**config.mk**
```make
export PLATFORM = asap7
export DESIGN_NAME = wb_uart
export DESIGN_NICKNAME = d
export VERILOG_FILES = /design/src/rtl/wb_uart.sv
export SDC_FILE = /design/constraint.sdc
export NUM_CORES = 1
export LEC_CHECK = 0
export BUFFER_PORTS_ARGS = -buffer_cell BUFx2_ASAP7_75t_R
export CAP_MARGIN = 20
export CORE_ASPECT_RATIO = 0.8
export CORE_UTILIZATION = 45
export CORNER = TC
export DETAILED_ROUTE_END_ITERATION = 6
export MAX_ROUTING_LAYER = M5
export PLACE_DENSITY = 0.67
export SLEW_MARGIN = 30
export SYNTH_ARGS = -nofsm -noshare
export SYNTH_HDL_FRONTEND = slang
export SYNTH_SLANG_ARGS = --single-unit
```
**constraint.sdc**
```tcl
# times in ps, capacitances in fF
create_clock -name clk -period 498 [get_ports clk]
set_input_delay 74.7 -clock clk [delete_from_list [all_inputs] [get_ports clk]]
set_output_delay 74.7 -clock clk [all_outputs]
set_load 1 [all_outputs]
```
**src/rtl/wb_uart.sv**
```systemverilog
// wb_uart: Wishbone classic slave UART with an 8N1 transmitter fed by a TX FIFO
// and an optional receiver with a one-byte holding register.
//
// Build option: define WB_UART_RX_EN to include the receiver. Without it,
// i_uart_rx is ignored, STATUS bits 2-4 and DATA reads return 0, and o_irq is 0.
//
// Ports:
//   clk, rst_n         clock, synchronous active-low reset
//   i_wb_cyc/stb/we    Wishbone cycle, strobe, write enable
//   i_wb_sel[3:0]      byte selects (lanes 0-1 used)
//   i_wb_adr[31:0]     address, only [3:2] decoded: 0 DATA, 1 STATUS, 2 DIV, 3 reserved
//   i_wb_dat[31:0]     write data
//   o_wb_dat[31:0]     read data, valid with o_wb_ack
//   o_wb_ack           one-cycle acknowledge, the cycle after each request
//   o_uart_tx          serial out, idle high
//   i_uart_rx          serial in, asynchronous
//   o_irq              rx_valid level
module wb_uart #(
    parameter int TX_FIFO_DEPTH_LOG = 3,
    parameter int DIV_WIDTH         = 16,
    parameter int DEFAULT_DIV       = 867
) (
    input  logic        clk,
    input  logic        rst_n,
    input  logic        i_wb_cyc,
    input  logic        i_wb_stb,
    input  logic        i_wb_we,
    input  logic [3:0]  i_wb_sel,
    input  logic [31:0] i_wb_adr,
    input  logic [31:0] i_wb_dat,
    output logic [31:0] o_wb_dat,
    output logic        o_wb_ack,
    output logic        o_uart_tx,
    input  logic        i_uart_rx,
    output logic        o_irq
);
    localparam int DEPTH = 1 << TX_FIFO_DEPTH_LOG;
    typedef enum logic [1:0] {S_IDLE, S_START, S_DATA, S_STOP} state_e;

    logic                         ack_q;
    logic [31:0]                  dat_q;
    logic                         req, rd, wr;
    logic [1:0]                   adr;
    logic [DIV_WIDTH-1:0]         div_q;
    logic [15:0]                  div_cur, div_wr;
    logic [7:0]                   fifo_q [DEPTH];
    logic [TX_FIFO_DEPTH_LOG-1:0] wp_q, rp_q;
    logic [TX_FIFO_DEPTH_LOG:0]   cnt_q;
    logic                         full, empty, push, pop, tx_empty;
    state_e                       tx_state_q;
    logic [DIV_WIDTH-1:0]         tx_cnt_q;
    logic [2:0]                   tx_bit_q;
    logic [7:0]                   tx_sh_q;
    logic                         tx_q;
    logic                         rx_valid, rx_ovr, rx_ferr;
    logic [7:0]                   rx_byte;
    logic [31:0]                  rdata;
    logic                         unused_ok;

    assign req = i_wb_cyc & i_wb_stb & ~ack_q;
    assign rd  = req & ~i_wb_we;
    assign wr  = req & i_wb_we;
    assign adr = i_wb_adr[3:2];
    assign unused_ok = ^{i_wb_adr[31:4], i_wb_adr[1:0], i_wb_dat[31:16], i_wb_sel[3:2]};

    assign div_cur = 16'(div_q);
    assign div_wr  = {i_wb_sel[1] ? i_wb_dat[15:8] : div_cur[15:8],
                      i_wb_sel[0] ? i_wb_dat[7:0]  : div_cur[7:0]};

    assign full     = cnt_q == (TX_FIFO_DEPTH_LOG+1)'(DEPTH);
    assign empty    = cnt_q == '0;
    // The shifter pops when idle or at the end of a stop bit (back-to-back frames).
    assign pop      = ~empty & (tx_state_q == S_IDLE | (tx_state_q == S_STOP & tx_cnt_q == '0));
    // A pop in the same cycle frees a slot, so a push into a full FIFO is accepted.
    assign push     = wr & adr == 2'd0 & i_wb_sel[0] & (~full | pop);
    assign tx_empty = empty & tx_state_q == S_IDLE;

    assign rdata = adr == 2'd0 ? {24'h0, rx_valid ? rx_byte : 8'h00} :
                   adr == 2'd1 ? {27'h0, rx_ferr, rx_ovr, rx_valid, tx_empty, full} :
                   adr == 2'd2 ? 32'(div_q) : 32'h0;

    assign o_wb_ack  = ack_q;
    assign o_wb_dat  = dat_q;
    assign o_uart_tx = tx_q;
    assign o_irq     = rx_valid;

    always_ff @(posedge clk) begin
        if (!rst_n) begin
            ack_q <= 1'b0;
            dat_q <= '0;
            div_q <= DIV_WIDTH'(DEFAULT_DIV);
        end else begin
            ack_q <= req;
            dat_q <= rd ? rdata : '0;
            if (wr && adr == 2'd2)
                div_q <= div_wr[DIV_WIDTH-1:0];
        end
    end

    always_ff @(posedge clk) begin
        if (push)
            fifo_q[wp_q] <= i_wb_dat[7:0];
    end

    always_ff @(posedge clk) begin
        if (!rst_n) begin
            wp_q  <= '0;
            rp_q  <= '0;
            cnt_q <= '0;
        end else begin
            wp_q  <= wp_q + TX_FIFO_DEPTH_LOG'(push);
            rp_q  <= rp_q + TX_FIFO_DEPTH_LOG'(pop);
            cnt_q <= cnt_q + (TX_FIFO_DEPTH_LOG+1)'(push) - (TX_FIFO_DEPTH_LOG+1)'(pop);
        end
    end

    // Each bit reloads the counter from DIV, so a DIV write lands on the next bit boundary.
    always_ff @(posedge clk) begin
        if (!rst_n) begin
            tx_state_q <= S_IDLE;
            tx_cnt_q   <= '0;
            tx_bit_q   <= '0;
            tx_sh_q    <= '0;
            tx_q       <= 1'b1;
        end else begin
            if (tx_cnt_q != '0)
                tx_cnt_q <= tx_cnt_q - DIV_WIDTH'(1);
            case (tx_state_q)
                S_IDLE: if (pop) begin
                    tx_state_q <= S_START;
                    tx_sh_q    <= fifo_q[rp_q];
                    tx_cnt_q   <= div_q;
                    tx_q       <= 1'b0;
                end
                S_START: if (tx_cnt_q == '0) begin
                    tx_state_q <= S_DATA;
                    tx_bit_q   <= '0;
                    tx_cnt_q   <= div_q;
                    tx_q       <= tx_sh_q[0];
                end
                S_DATA: if (tx_cnt_q == '0) begin
                    tx_cnt_q <= div_q;
                    if (tx_bit_q == 3'd7) begin
                        tx_state_q <= S_STOP;
                        tx_q       <= 1'b1;
                    end else begin
                        tx_bit_q <= tx_bit_q + 3'd1;
                        tx_sh_q  <= tx_sh_q >> 1;
                        tx_q     <= tx_sh_q[1];
                    end
                end
                default: if (tx_cnt_q == '0) begin
                    if (pop) begin
                        tx_state_q <= S_START;
                        tx_sh_q    <= fifo_q[rp_q];
                        tx_cnt_q   <= div_q;
                        tx_q       <= 1'b0;
                    end else begin
                        tx_state_q <= S_IDLE;
                    end
                end
            endcase
        end
    end

`ifdef WB_UART_RX_EN
    state_e               rx_state_q;
    logic                 rx_s1_q, rx_s2_q, rx_s3_q;
    logic [DIV_WIDTH-1:0] rx_cnt_q, rx_half_m1;
    logic [DIV_WIDTH:0]   rx_half;
    logic [2:0]           rx_bit_q;
    logic [7:0]           rx_sh_q, rx_byte_q;
    logic                 rx_valid_q, rx_ovr_q, rx_ferr_q;
    logic                 rd_data, rd_status;

    assign rd_data    = rd & adr == 2'd0;
    assign rd_status  = rd & adr == 2'd1;
    assign rx_half    = ({1'b0, div_q} + (DIV_WIDTH+1)'(1)) >> 1;
    assign rx_half_m1 = rx_half == '0 ? '0 : DIV_WIDTH'(rx_half - (DIV_WIDTH+1)'(1));
    assign rx_valid   = rx_valid_q;
    assign rx_ovr     = rx_ovr_q;
    assign rx_ferr    = rx_ferr_q;
    assign rx_byte    = rx_byte_q;

    // Flag sets are written after the read clears so a new byte wins over a same-cycle read.
    always_ff @(posedge clk) begin
        if (!rst_n) begin
            rx_state_q <= S_IDLE;
            {rx_s1_q, rx_s2_q, rx_s3_q} <= 3'b111;
            rx_cnt_q   <= '0;
            rx_bit_q   <= '0;
            rx_sh_q    <= '0;
            rx_byte_q  <= '0;
            rx_valid_q <= 1'b0;
            rx_ovr_q   <= 1'b0;
            rx_ferr_q  <= 1'b0;
        end else begin
            {rx_s1_q, rx_s2_q, rx_s3_q} <= {i_uart_rx, rx_s1_q, rx_s2_q};
            if (rx_cnt_q != '0)
                rx_cnt_q <= rx_cnt_q - DIV_WIDTH'(1);
            if (rd_data)
                rx_valid_q <= 1'b0;
            if (rd_status) begin
                rx_ovr_q  <= 1'b0;
                rx_ferr_q <= 1'b0;
            end
            case (rx_state_q)
                S_IDLE: if (rx_s3_q && !rx_s2_q) begin
                    rx_state_q <= S_START;
                    rx_cnt_q   <= rx_half_m1;
                end
                S_START: if (rx_cnt_q == '0) begin
                    rx_state_q <= rx_s2_q ? S_IDLE : S_DATA;
                    rx_cnt_q   <= div_q;
                    rx_bit_q   <= '0;
                end
                S_DATA: if (rx_cnt_q == '0) begin
                    rx_sh_q    <= {rx_s2_q, rx_sh_q[7:1]};
                    rx_cnt_q   <= div_q;
                    rx_bit_q   <= rx_bit_q + 3'd1;
                    rx_state_q <= rx_bit_q == 3'd7 ? S_STOP : S_DATA;
                end
                default: if (rx_cnt_q == '0) begin
                    rx_state_q <= S_IDLE;
                    if (rx_s2_q) begin
                        rx_byte_q  <= rx_sh_q;
                        rx_valid_q <= 1'b1;
                        if (rx_valid_q && !rd_data)
                            rx_ovr_q <= 1'b1;
                    end else begin
                        rx_ferr_q <= 1'b1;
                    end
                end
            endcase
        end
    end
`else
    logic unused_rx;
    assign unused_rx = i_uart_rx;
    assign rx_valid  = 1'b0;
    assign rx_ovr    = 1'b0;
    assign rx_ferr   = 1'b0;
    assign rx_byte   = 8'h00;
`endif
endmodule

```
==> flow_summary.ini, run 1 <==
[power_and_ir_drop]
power.leakage_nw = 100
total_power_mw = 1.26
vdd_drop_max_mv = 3.22
cellPowerDensity_mw_per_mm2 = 11900

[worst_setup_path]
crit_fanout = 14
cp-start-kind = flip-flop
path_class = flip-flop to flip-flop
crit_required_ps = 568
endpoint_kind = flip-flop
cp.arrival_ps = 489

[routing]
ant_nets = 0
detail_route.wl_per_cell_um = 2.05
drt_pre_antenna_iters = 4
vias = 6440
drc = 0
wl_mm = 1.83
drtIter0Drc = 161
viasPerCell = 7.19

[timing]
drv_slew = 0
worst_pin_slew_ps = 177
fin_worst_skew_ps = 5.41
hold_viol = 0
fin_tns_setup_ps = 0
rsz0062_at_grt = no
period_share_pct = 84.2
fmax_ghz = 2.39
finalSetupViolations = 0
post-route-min-period_ps = 419
max_slew_margin_pct = 44.6
hold-worst-slack_ps = 10.2

[synthesis]
syn_area_sq_um = 99.4
synth_comb_area_leader = simple AND/OR/NAND/NOR gates
ys_ff_latch = 137
yosysWarnings = 1
synth_top_area_share_pct = 40.2
ys_top_cells_by_area = DFFHQNx1 40%, NAND2x1 9.3%, OA21x2 6.4%
synthAdderAreaFrac_pct = 0.205
yosys.area_share.simple_pct = 27.2
yosys.area.top_type = DFFHQNx1
synth-compound-area-share_pct = 19.0
syn_inst = 777
synth_area_per_cell_sq_um = 0.128
synth_cell_types = 38
synthXorXnorAreaFrac_pct = 2.42
ys_seq_area_share_pct = 40.2

[clock_network]
clk_pin_slew_ps = 16
htreeDepth = 4
cts_inserted_buffers = 17
clockBufferDepth = 2
post-cts-setup-buffer-count = 0
cts_sinks = 137
cts_root_buf = BUFx4
cts_tree = done
cts.hold.buffers_added = 0
clk_latency_ps = 85
cts_resized = 0

[status]
status = finished clean

[floorplanning]
start_util_pct = 46.3
die_h_um = 15.3
rows = 48
pin_count = 109
die-area_sq_um = 285
chipWidth_um = 18.6
coreArea_sq_um = 215

[final_layout]
final_area_sq_um = 106
final_nets = 862
antenna-diode-count = 0
syn_to_final_growth_pct = 6.57
final_util_pct = 49.3
drive_gt1_share_pct = 31.3

[global_routing]
grt_pass1_vias = 5959
busiest_layer = M2
grt_max_degree = 50
track_usage_pct = 10.5
use_m2_pct = 19.7
use_m3_pct = 15.3
grt_pass1_wl_mm = 2.90
m4_usage_pct = 2.05
grt_overflow = 0

[placed_design]
gp_congestion = 0.609
dp_hpwl_mm = 1.23
port_buffers = 42
postPlaceCellArea_sq_um = 99.3

[worst_hold_path]
hp-class = primary input to flip-flop

[flow_run]
drv_cap = 0
-- worst max-delay path, cell delays in order, from the launching register on --
cell	delay, ps
DFFHQNx1	72
AND5x2	54
AND5x2	69
OA211x2	48
AO21x1	26
NAND2x1	15
FAx1	26
XNOR2x2	42
XNOR2x2	29
AND2x2	19
-- cells in the mapped netlist (all sizes together) --
cell type,n
NOR2,49
NAND3,5
OA221,1
XNOR2,13
AND4,14
AO32,1
AND2,24
OAI22,2
OR3,36
AOI211,3
AND3,33
AO21,37
TIELO,1
OR4,2
OA211,50
NOR3,1
AOI21,6
AND5,5
XOR2,2
AO221,1
NAND2,106
FA,1
AO22,3
OR2,10
OAI21,9
OA21,62
INV,83
BUF,73
OR5,7
DFFHQN,137
-- final timing paths --
| path | start | end | slack [ps] | cells past startpoint |
|---|---|---|---|---|
| min | i_wb_cyc | o_wb_ack$_SDFF_PN0_ | 10 | 2 |
| max reg2reg | tx_cnt_q[0]$_SDFF_PN0_ | cnt_q[2]$_SDFF_PN0_ | 79 | 9 |
| min reg2reg | div_cur[8]$_SDFFE_PN1P_ | o_wb_dat[8]$_SDFF_PP0_ | 53 | 1 |
| max | tx_cnt_q[0]$_SDFF_PN0_ | cnt_q[2]$_SDFF_PN0_ | 79 | 9 |
-- cell usage in the layout (no fill, tap or decap), types with 7 or more instances in the layout --
| cell type | synthesis | layout |
|---|---|---|
| DFFHQNx1 | 137 | 136 |
| NAND2x1 | 106 | 106 |
| INVx1 | 83 | 83 |
| OA21x2 | 62 | 62 |
| OA211x2 | 50 | 50 |
| NOR2x1 | 47 | 47 |
| BUFx2 | 52 | 43 |
| AO21x1 | 37 | 37 |
| OR3x1 | 35 | 35 |
| AND3x1 | 33 | 33 |
| AND2x2 | 24 | 24 |
| TIELOx1 | 1 | 17 |
| BUFx10 | 0 | 17 |
| XNOR2x2 | 13 | 13 |
| AND4x1 | 12 | 12 |
| OR2x2 | 10 | 10 |
| OAI21x1 | 9 | 9 |
| OR5x1 | 7 | 7 |
-- flip-flops by register name, summed over array words and instances (netlist names) --
register    flops
tx_cnt_q       16
tx_state_q      2
tx_sh_q         8
div_cur        16
o_wb_ack        1
fifo_q         64
tx_bit_q        3
wp_q            3
rp_q            3
o_wb_dat       16
o_uart_tx       1
cnt_q           4
-- cell families after synthesis --
logic type | after synthesis
flip-flops | 137
buffers and inverters | 156
other | 1
AO/OA/AOI/OAI | 175
AND/OR/NAND/NOR | 292
XOR/XNOR | 15
adder cells (fa/ha/maj) | 1
-- through the flow --
stage | cells | worst slack, ps
after floorplan | 793 | 112
after global placement | 864 | 88.8
after detailed placement | 864 | 81.9
after CTS | 896 | 81.8
after global routing | 896 | 65.3
final | 896 | 78.9
-- layout make-up --
class / count / area (sq um)
Clock buffer: 23 / 5.39
Inverter: 83 / 3.63
Fill cell: 1017 / 109
Timing Repair Buffer: 48 / 3.65
Tap cell: 96 / 2.80
Tie cell: 17 / 0.744
Sequential cell: 137 / 40.0
Clock inverter: 9 / 1.25
Multi-Input combinational cell: 483 / 48.5
-- where the power goes --
part / switching (mW) / leakage (nW) / total, mW / internal, mW
clock: 0.152 / 9.62 / 0.395 / 0.243
combinational: 0.217 / 60.5 / 0.424 / 0.207
sequential: 0.0443 / 29.9 / 0.437 / 0.393
total: 0.413 / 100 / 1.26 / 0.844
-- per-layer routing --
layer / vias to the layer above / wire (um) / part of all wire, %
M7: - / 0 / 0
M5: 0 / 42 / 2.3
M6: 0 / 0 / 0
M3: 311 / 848 / 46
M4: 44 / 131 / 7.1
M2: 3517 / 811 / 44
M1: 2568 / - / -
Power figures use the tool's default switching activity.
==> run 2: changes to the inputs <==
==> constraint.sdc (replaced) <==
# times in ps, capacitances in fF
create_clock -name clk -period 410 [get_ports clk]
set_input_delay 61.5 -clock clk [delete_from_list [all_inputs] [get_ports clk]]
set_output_delay 61.5 -clock clk [all_outputs]
set_load 1 [all_outputs]
==> flow_summary.ini, run 2 (synthesized netlist as in run 1, its figures left out) <==
[placed_design]
port_buffers = 42
dp_hpwl_mm = 1.26
gp_congestion = 0.619
dp_slack_ps = 33.8

[clock_network]
post-cts-setup-buffer-count = 0
clk_pin_slew_ps = 17
cts_sinks = 137
cts_resized = 0
cts.hold.buffers_added = 2
cts_tree = done
clockBufferDepth = 2
clk_latency_ps = 85
cts_inserted_buffers = 17
cts_root_buf = BUFx4
htreeDepth = 4

[final_layout]
final_nets = 882
antenna-diode-count = 0
regMostFlops = fifo_q
final_common_cell = DFFHQNx1
drive_gt1_share_pct = 32.9
final_cell_mix = 136 x DFFHQNx1, 106 x NAND2x1, 83 x INVx1
n_fill_cell = 1007
final_util_pct = 49.8
largest_reg_flops = 64
syn_to_final_growth_pct = 7.64

[worst_setup_path]
cp-start-kind = flip-flop
crit_buf_inv = 1
endpoint_kind = flip-flop
rr_endpoint = cnt_q[2]$_SDFF_PN0_
cp.arrival_ps = 457
r2r_cells = 10
regToRegSetupSlack_ps = 30
crit_required_ps = 487
slowest_delay_ps = 69
critPathSlowestCell = DFFHQNx1
path_class = flip-flop to flip-flop
worstReg2RegStart = tx_cnt_q[1]$_SDFF_PN0_
crit_chain = AND5x2 > AND5x2 > BUFx6f > OAI21x1 > AO21x1 > NAND2x1 > FAx1 > XNOR2x2 > XNOR2x2 > AND2x2
crit_fanout = 13
cp_top_family = simple AND/OR/NAND/NOR gates

[floorplanning]
chipWidth_um = 18.6
pin_count = 109
rows = 48
coreArea_sq_um = 215
start_util_pct = 46.3
die_h_um = 15.3
die-area_sq_um = 285

[global_routing]
grt_max_degree = 50
grt_pass1_wl_mm = 2.89
grt_overflow = 0
track_usage_pct = 10.4
grt_pass1_vias = 5993

[timing]
hold_viol = 0
worst_slack_ps = 30.4
max_slew_margin_pct = 48.5
fmax_ghz = 2.63
drv_slew = 0
period_share_pct = 92.6
rsz0062_at_grt = no
hold-worst-slack_ps = 7.11
worst_pin_slew_ps = 165
post-route-min-period_ps = 380
finalSetupViolations = 0
fin_worst_skew_ps = 6.85
fin_tns_setup_ps = 0

[routing]
routed-wl-m4_um = 174
drt_pre_antenna_iters = 4
detail_route.wl_per_cell_um = 2.00
vias = 6462
ant_nets = 0
wl_m3_um = 815
wl_m2_um = 786
wl_mm = 1.83
drc = 0
drtIter0Drc = 205
viasPerCell = 7.05

[power_and_ir_drop]
power.leakage_nw = 102
cellPowerDensity_mw_per_mm2 = 13900
vdd_drop_max_mv = 5.76
total_power_mw = 1.49
p_switching_mw = 0.504
power.internal_mw = 0.983
seqPwrFrac_pct = 35.2
swShare_pct = 33.9
clkPwrFrac_pct = 28.1
combPwrFrac_pct = 36.6

[worst_hold_path]
hp-class = primary input to flip-flop
hold_end = div_cur[10]$_SDFFE_PN0P_
hold_depth = 2
hold_start = i_wb_dat[10]

[flow_run]
drv_cap = 0

[status]
status = finished clean
[run 2: worst reg2reg max path, stage by stage (launching register included)]
cell      delay, ps
DFFHQNx1         69
AND5x2           57
AND5x2           47
BUFx6f           26
OAI21x1          17
AO21x1           31
NAND2x1          17
FAx1             21
XNOR2x2          34
XNOR2x2          34
AND2x2           19
[run 2: worst max path at each step]
stage / from / end / slack (ps) / cells past startpoint
after floorplan: tx_cnt_q[1]$_SDFF_PN0_ / cnt_q[2]$_SDFF_PN0_ / 24 / 10
after global placement: tx_cnt_q[1]$_SDFF_PN0_ / cnt_q[2]$_SDFF_PN0_ / 37 / 9
after detailed placement: tx_cnt_q[1]$_SDFF_PN0_ / cnt_q[2]$_SDFF_PN0_ / 34 / 9
after CTS: tx_cnt_q[0]$_SDFF_PN0_ / cnt_q[2]$_SDFF_PN0_ / 33 / 10
after global routing: tx_cnt_q[1]$_SDFF_PN0_ / cnt_q[2]$_SDFF_PN0_ / 19 / 10
final: tx_cnt_q[1]$_SDFF_PN0_ / cnt_q[2]$_SDFF_PN0_ / 30 / 10
[run 2: per-layer routing]
| layer | up-vias | GRT usage [%] | share of wire [%] |
|---|---|---|---|
| M6 | 0 | - | 0 |
| M5 | 0 | 2.21 | 2.9 |
| M4 | 56 | 2.74 | 9.5 |
| M7 | - | - | 0 |
| M3 | 362 | 15.0 | 45 |
| M1 | 2608 | - | - |
| M2 | 3436 | 19.1 | 43 |
[run 2: cell type report]
type / count / area [sq um] / share of cell area (%)
clock inverters: 11 / 1.60 / 1.50
clock buffers: 21 / 4.33 / 4.05
flip-flops and latches: 137 / 40.0 / 37.3
repair buffers: 68 / 5.42 / 5.07
multi-input cells: 483 / 48.5 / 45.3
tie cells: 17 / 0.744 / 0.695
inverters: 83 / 3.63 / 3.39
well taps: 96 / 2.80 / 2.62
[run 2: metrics by stage]
step	std cells	instance area [sq um]
finish	916	107
floorplan	793	100
global placement	882	101
detailed placement	882	101
CTS	916	107
global route	916	107
[run 2: power groups by stage]
stage               Clock (mW)  Sequential, mW  Combinational, mW
finish                   0.418           0.523              0.545
global route             0.435           0.526              0.567
CTS                      0.422           0.523              0.543
detailed placement           0           0.536              0.540
global placement             0           0.535              0.535
floorplan                    0           0.531              0.498
==> run 3: changes to the inputs <==
--- a/config.mk
+++ b/config.mk
@@ -8,6 +8,7 @@
 export BUFFER_PORTS_ARGS = -buffer_cell BUFx2_ASAP7_75t_R
 export CAP_MARGIN = 20
 export CORE_ASPECT_RATIO = 0.8
+export CORE_MARGIN = 1.5
 export CORE_UTILIZATION = 45
 export CORNER = TC
 export DETAILED_ROUTE_END_ITERATION = 6
==> flow_summary.ini, run 3 (synthesized netlist as in run 1, its figures left out) <==
[routing]
drt_pre_antenna_iters = 4
detail_route.wl_per_cell_um = 2.04
vias = 6387
wl_mm = 1.86
drc = 0
wl_m3_um = 851
drtIter0Drc = 130
ant_nets = 0
wl_m2_um = 839
viasPerCell = 7.00
routed-wl-m4_um = 124

[final_layout]
final_area_sq_um = 108
drive_gt1_share_pct = 32.7
final_cell_mix = 136 x DFFHQNx1, 106 x NAND2x1, 83 x INVx1
antenna-diode-count = 0
syn_to_final_growth_pct = 8.46
n_fill_cell = 1007
regMostFlops = fifo_q
final_nets = 880
largest_reg_flops = 64
final_common_cell = DFFHQNx1

[global_routing]
grt_overflow = 0
grt_max_degree = 50
grt_pass1_vias = 6124
grt_pass1_wl_mm = 2.95
track_usage_pct = 9.26

[timing]
hold-worst-slack_ps = 7.15
max_slew_margin_pct = 48.2
worst_slack_ps = 31.8
fin_tns_setup_ps = 0
fin_worst_skew_ps = 8.20
finalSetupViolations = 0
worst_pin_slew_ps = 166
fmax_ghz = 2.64
hold_viol = 0
drv_slew = 0
rsz0062_at_grt = no
post-route-min-period_ps = 378
period_share_pct = 92.2

[worst_setup_path]
rr_endpoint = cnt_q[2]$_SDFF_PN0_
crit_cells = 10
worstReg2RegStart = tx_cnt_q[1]$_SDFF_PN0_
regToRegSetupSlack_ps = 32
cp_top_family = simple AND/OR/NAND/NOR gates
cp.arrival_ps = 454
r2r_cells = 10
crit_fanout = 13
critPathSlowestCell = DFFHQNx1
crit_start = tx_cnt_q[1]$_SDFF_PN0_
crit_required_ps = 486
crit_chain = AND5x2 > AND5x2 > BUFx6f > OAI21x1 > AO21x1 > NAND2x1 > FAx1 > XNOR2x2 > XNOR2x2 > AND2x2
path_class = flip-flop to flip-flop
endpoint_kind = flip-flop
crit_buf_inv = 1
slowest_delay_ps = 70
cp-start-kind = flip-flop

[placed_design]
dp_hpwl_mm = 1.30
port_buffers = 42
gp_congestion = 0.596
dp_slack_ps = 34.0
postPlaceCellArea_sq_um = 101

[power_and_ir_drop]
cellPowerDensity_mw_per_mm2 = 13800
power.leakage_nw = 102
vdd_drop_max_mv = 5.19

[floorplanning]
rows = 48
start_util_pct = 46.3
pin_count = 109
die_h_um = 16.3
die-area_sq_um = 320
chipWidth_um = 19.6
coreArea_sq_um = 215

[clock_network]
clk_latency_ps = 86
clockBufferDepth = 2
htreeDepth = 4
cts_root_buf = BUFx4
cts_sinks = 137
cts_inserted_buffers = 17
post-cts-setup-buffer-count = 0
clk_pin_slew_ps = 18
cts_tree = done

[worst_hold_path]
hold_end = div_cur[12]$_SDFFE_PN0P_
hold_depth = 2
hp-class = primary input to flip-flop
hold_start = i_wb_dat[12]

[flow_run]
drv_cap = 0

[status]
status = finished clean
-- run 3: metrics by stage --
step           util (%)  instances  total power, mW
6_report           50.2        913             1.49
5_1_grt            50.2        913             1.54
4_1_cts            50.2        913             1.49
3_5_place_dp       46.9        880             1.07
3_3_place_gp       46.9        880             1.06
2_1_floorplan         -        793             1.03
-- run 3: repair_timing --
action                                 CTS  global route
endpoints found under the hold margin    1             0
gates resized for setup                  0             0
hold buffers                             2             0
-- run 3: cell type report --
class | instances | area (sq um) | share of cell area [%]
clock inverters | 10 | 2.36 | 2.19
clock buffers | 21 | 4.56 | 4.23
well taps | 96 | 2.80 | 2.60
flip-flops and latches | 137 | 40.0 | 37.1
multi-input cells | 483 | 48.5 | 45.0
repair buffers | 66 | 5.25 | 4.87
tie cells | 17 | 0.744 | 0.689
inverters | 83 | 3.63 | 3.37
-- run 3: how the worst max path moves through the flow --
stage | to | slack [ps]
3_3_place_gp | cnt_q[2]$_SDFF_PN0_ | 35
4_1_cts | cnt_q[2]$_SDFF_PN0_ | 35
5_1_grt | cnt_q[2]$_SDFF_PN0_ | 22
6_report | cnt_q[2]$_SDFF_PN0_ | 32
3_5_place_dp | cnt_q[2]$_SDFF_PN0_ | 34
2_1_floorplan | cnt_q[2]$_SDFF_PN0_ | 24
-- run 3: where the power goes --
group / total [mW] / switching [mW] / internal [mW]
Clock: 0.430 / 0.180 / 0.250
Combinational: 0.539 / 0.275 / 0.264
Sequential: 0.524 / 0.0460 / 0.478
-- run 3: routing by layer --
layer  vias to the layer above  GRT usage, %  part of all wire [%]
M2                        3474          17.3                    45
M5                           0          1.51                   2.4
M7                           -             -                     0
M1                        2603             -                     -
M6                           0             -                     0
M4                          40          2.07                   6.7
M3                         270          13.7                    46
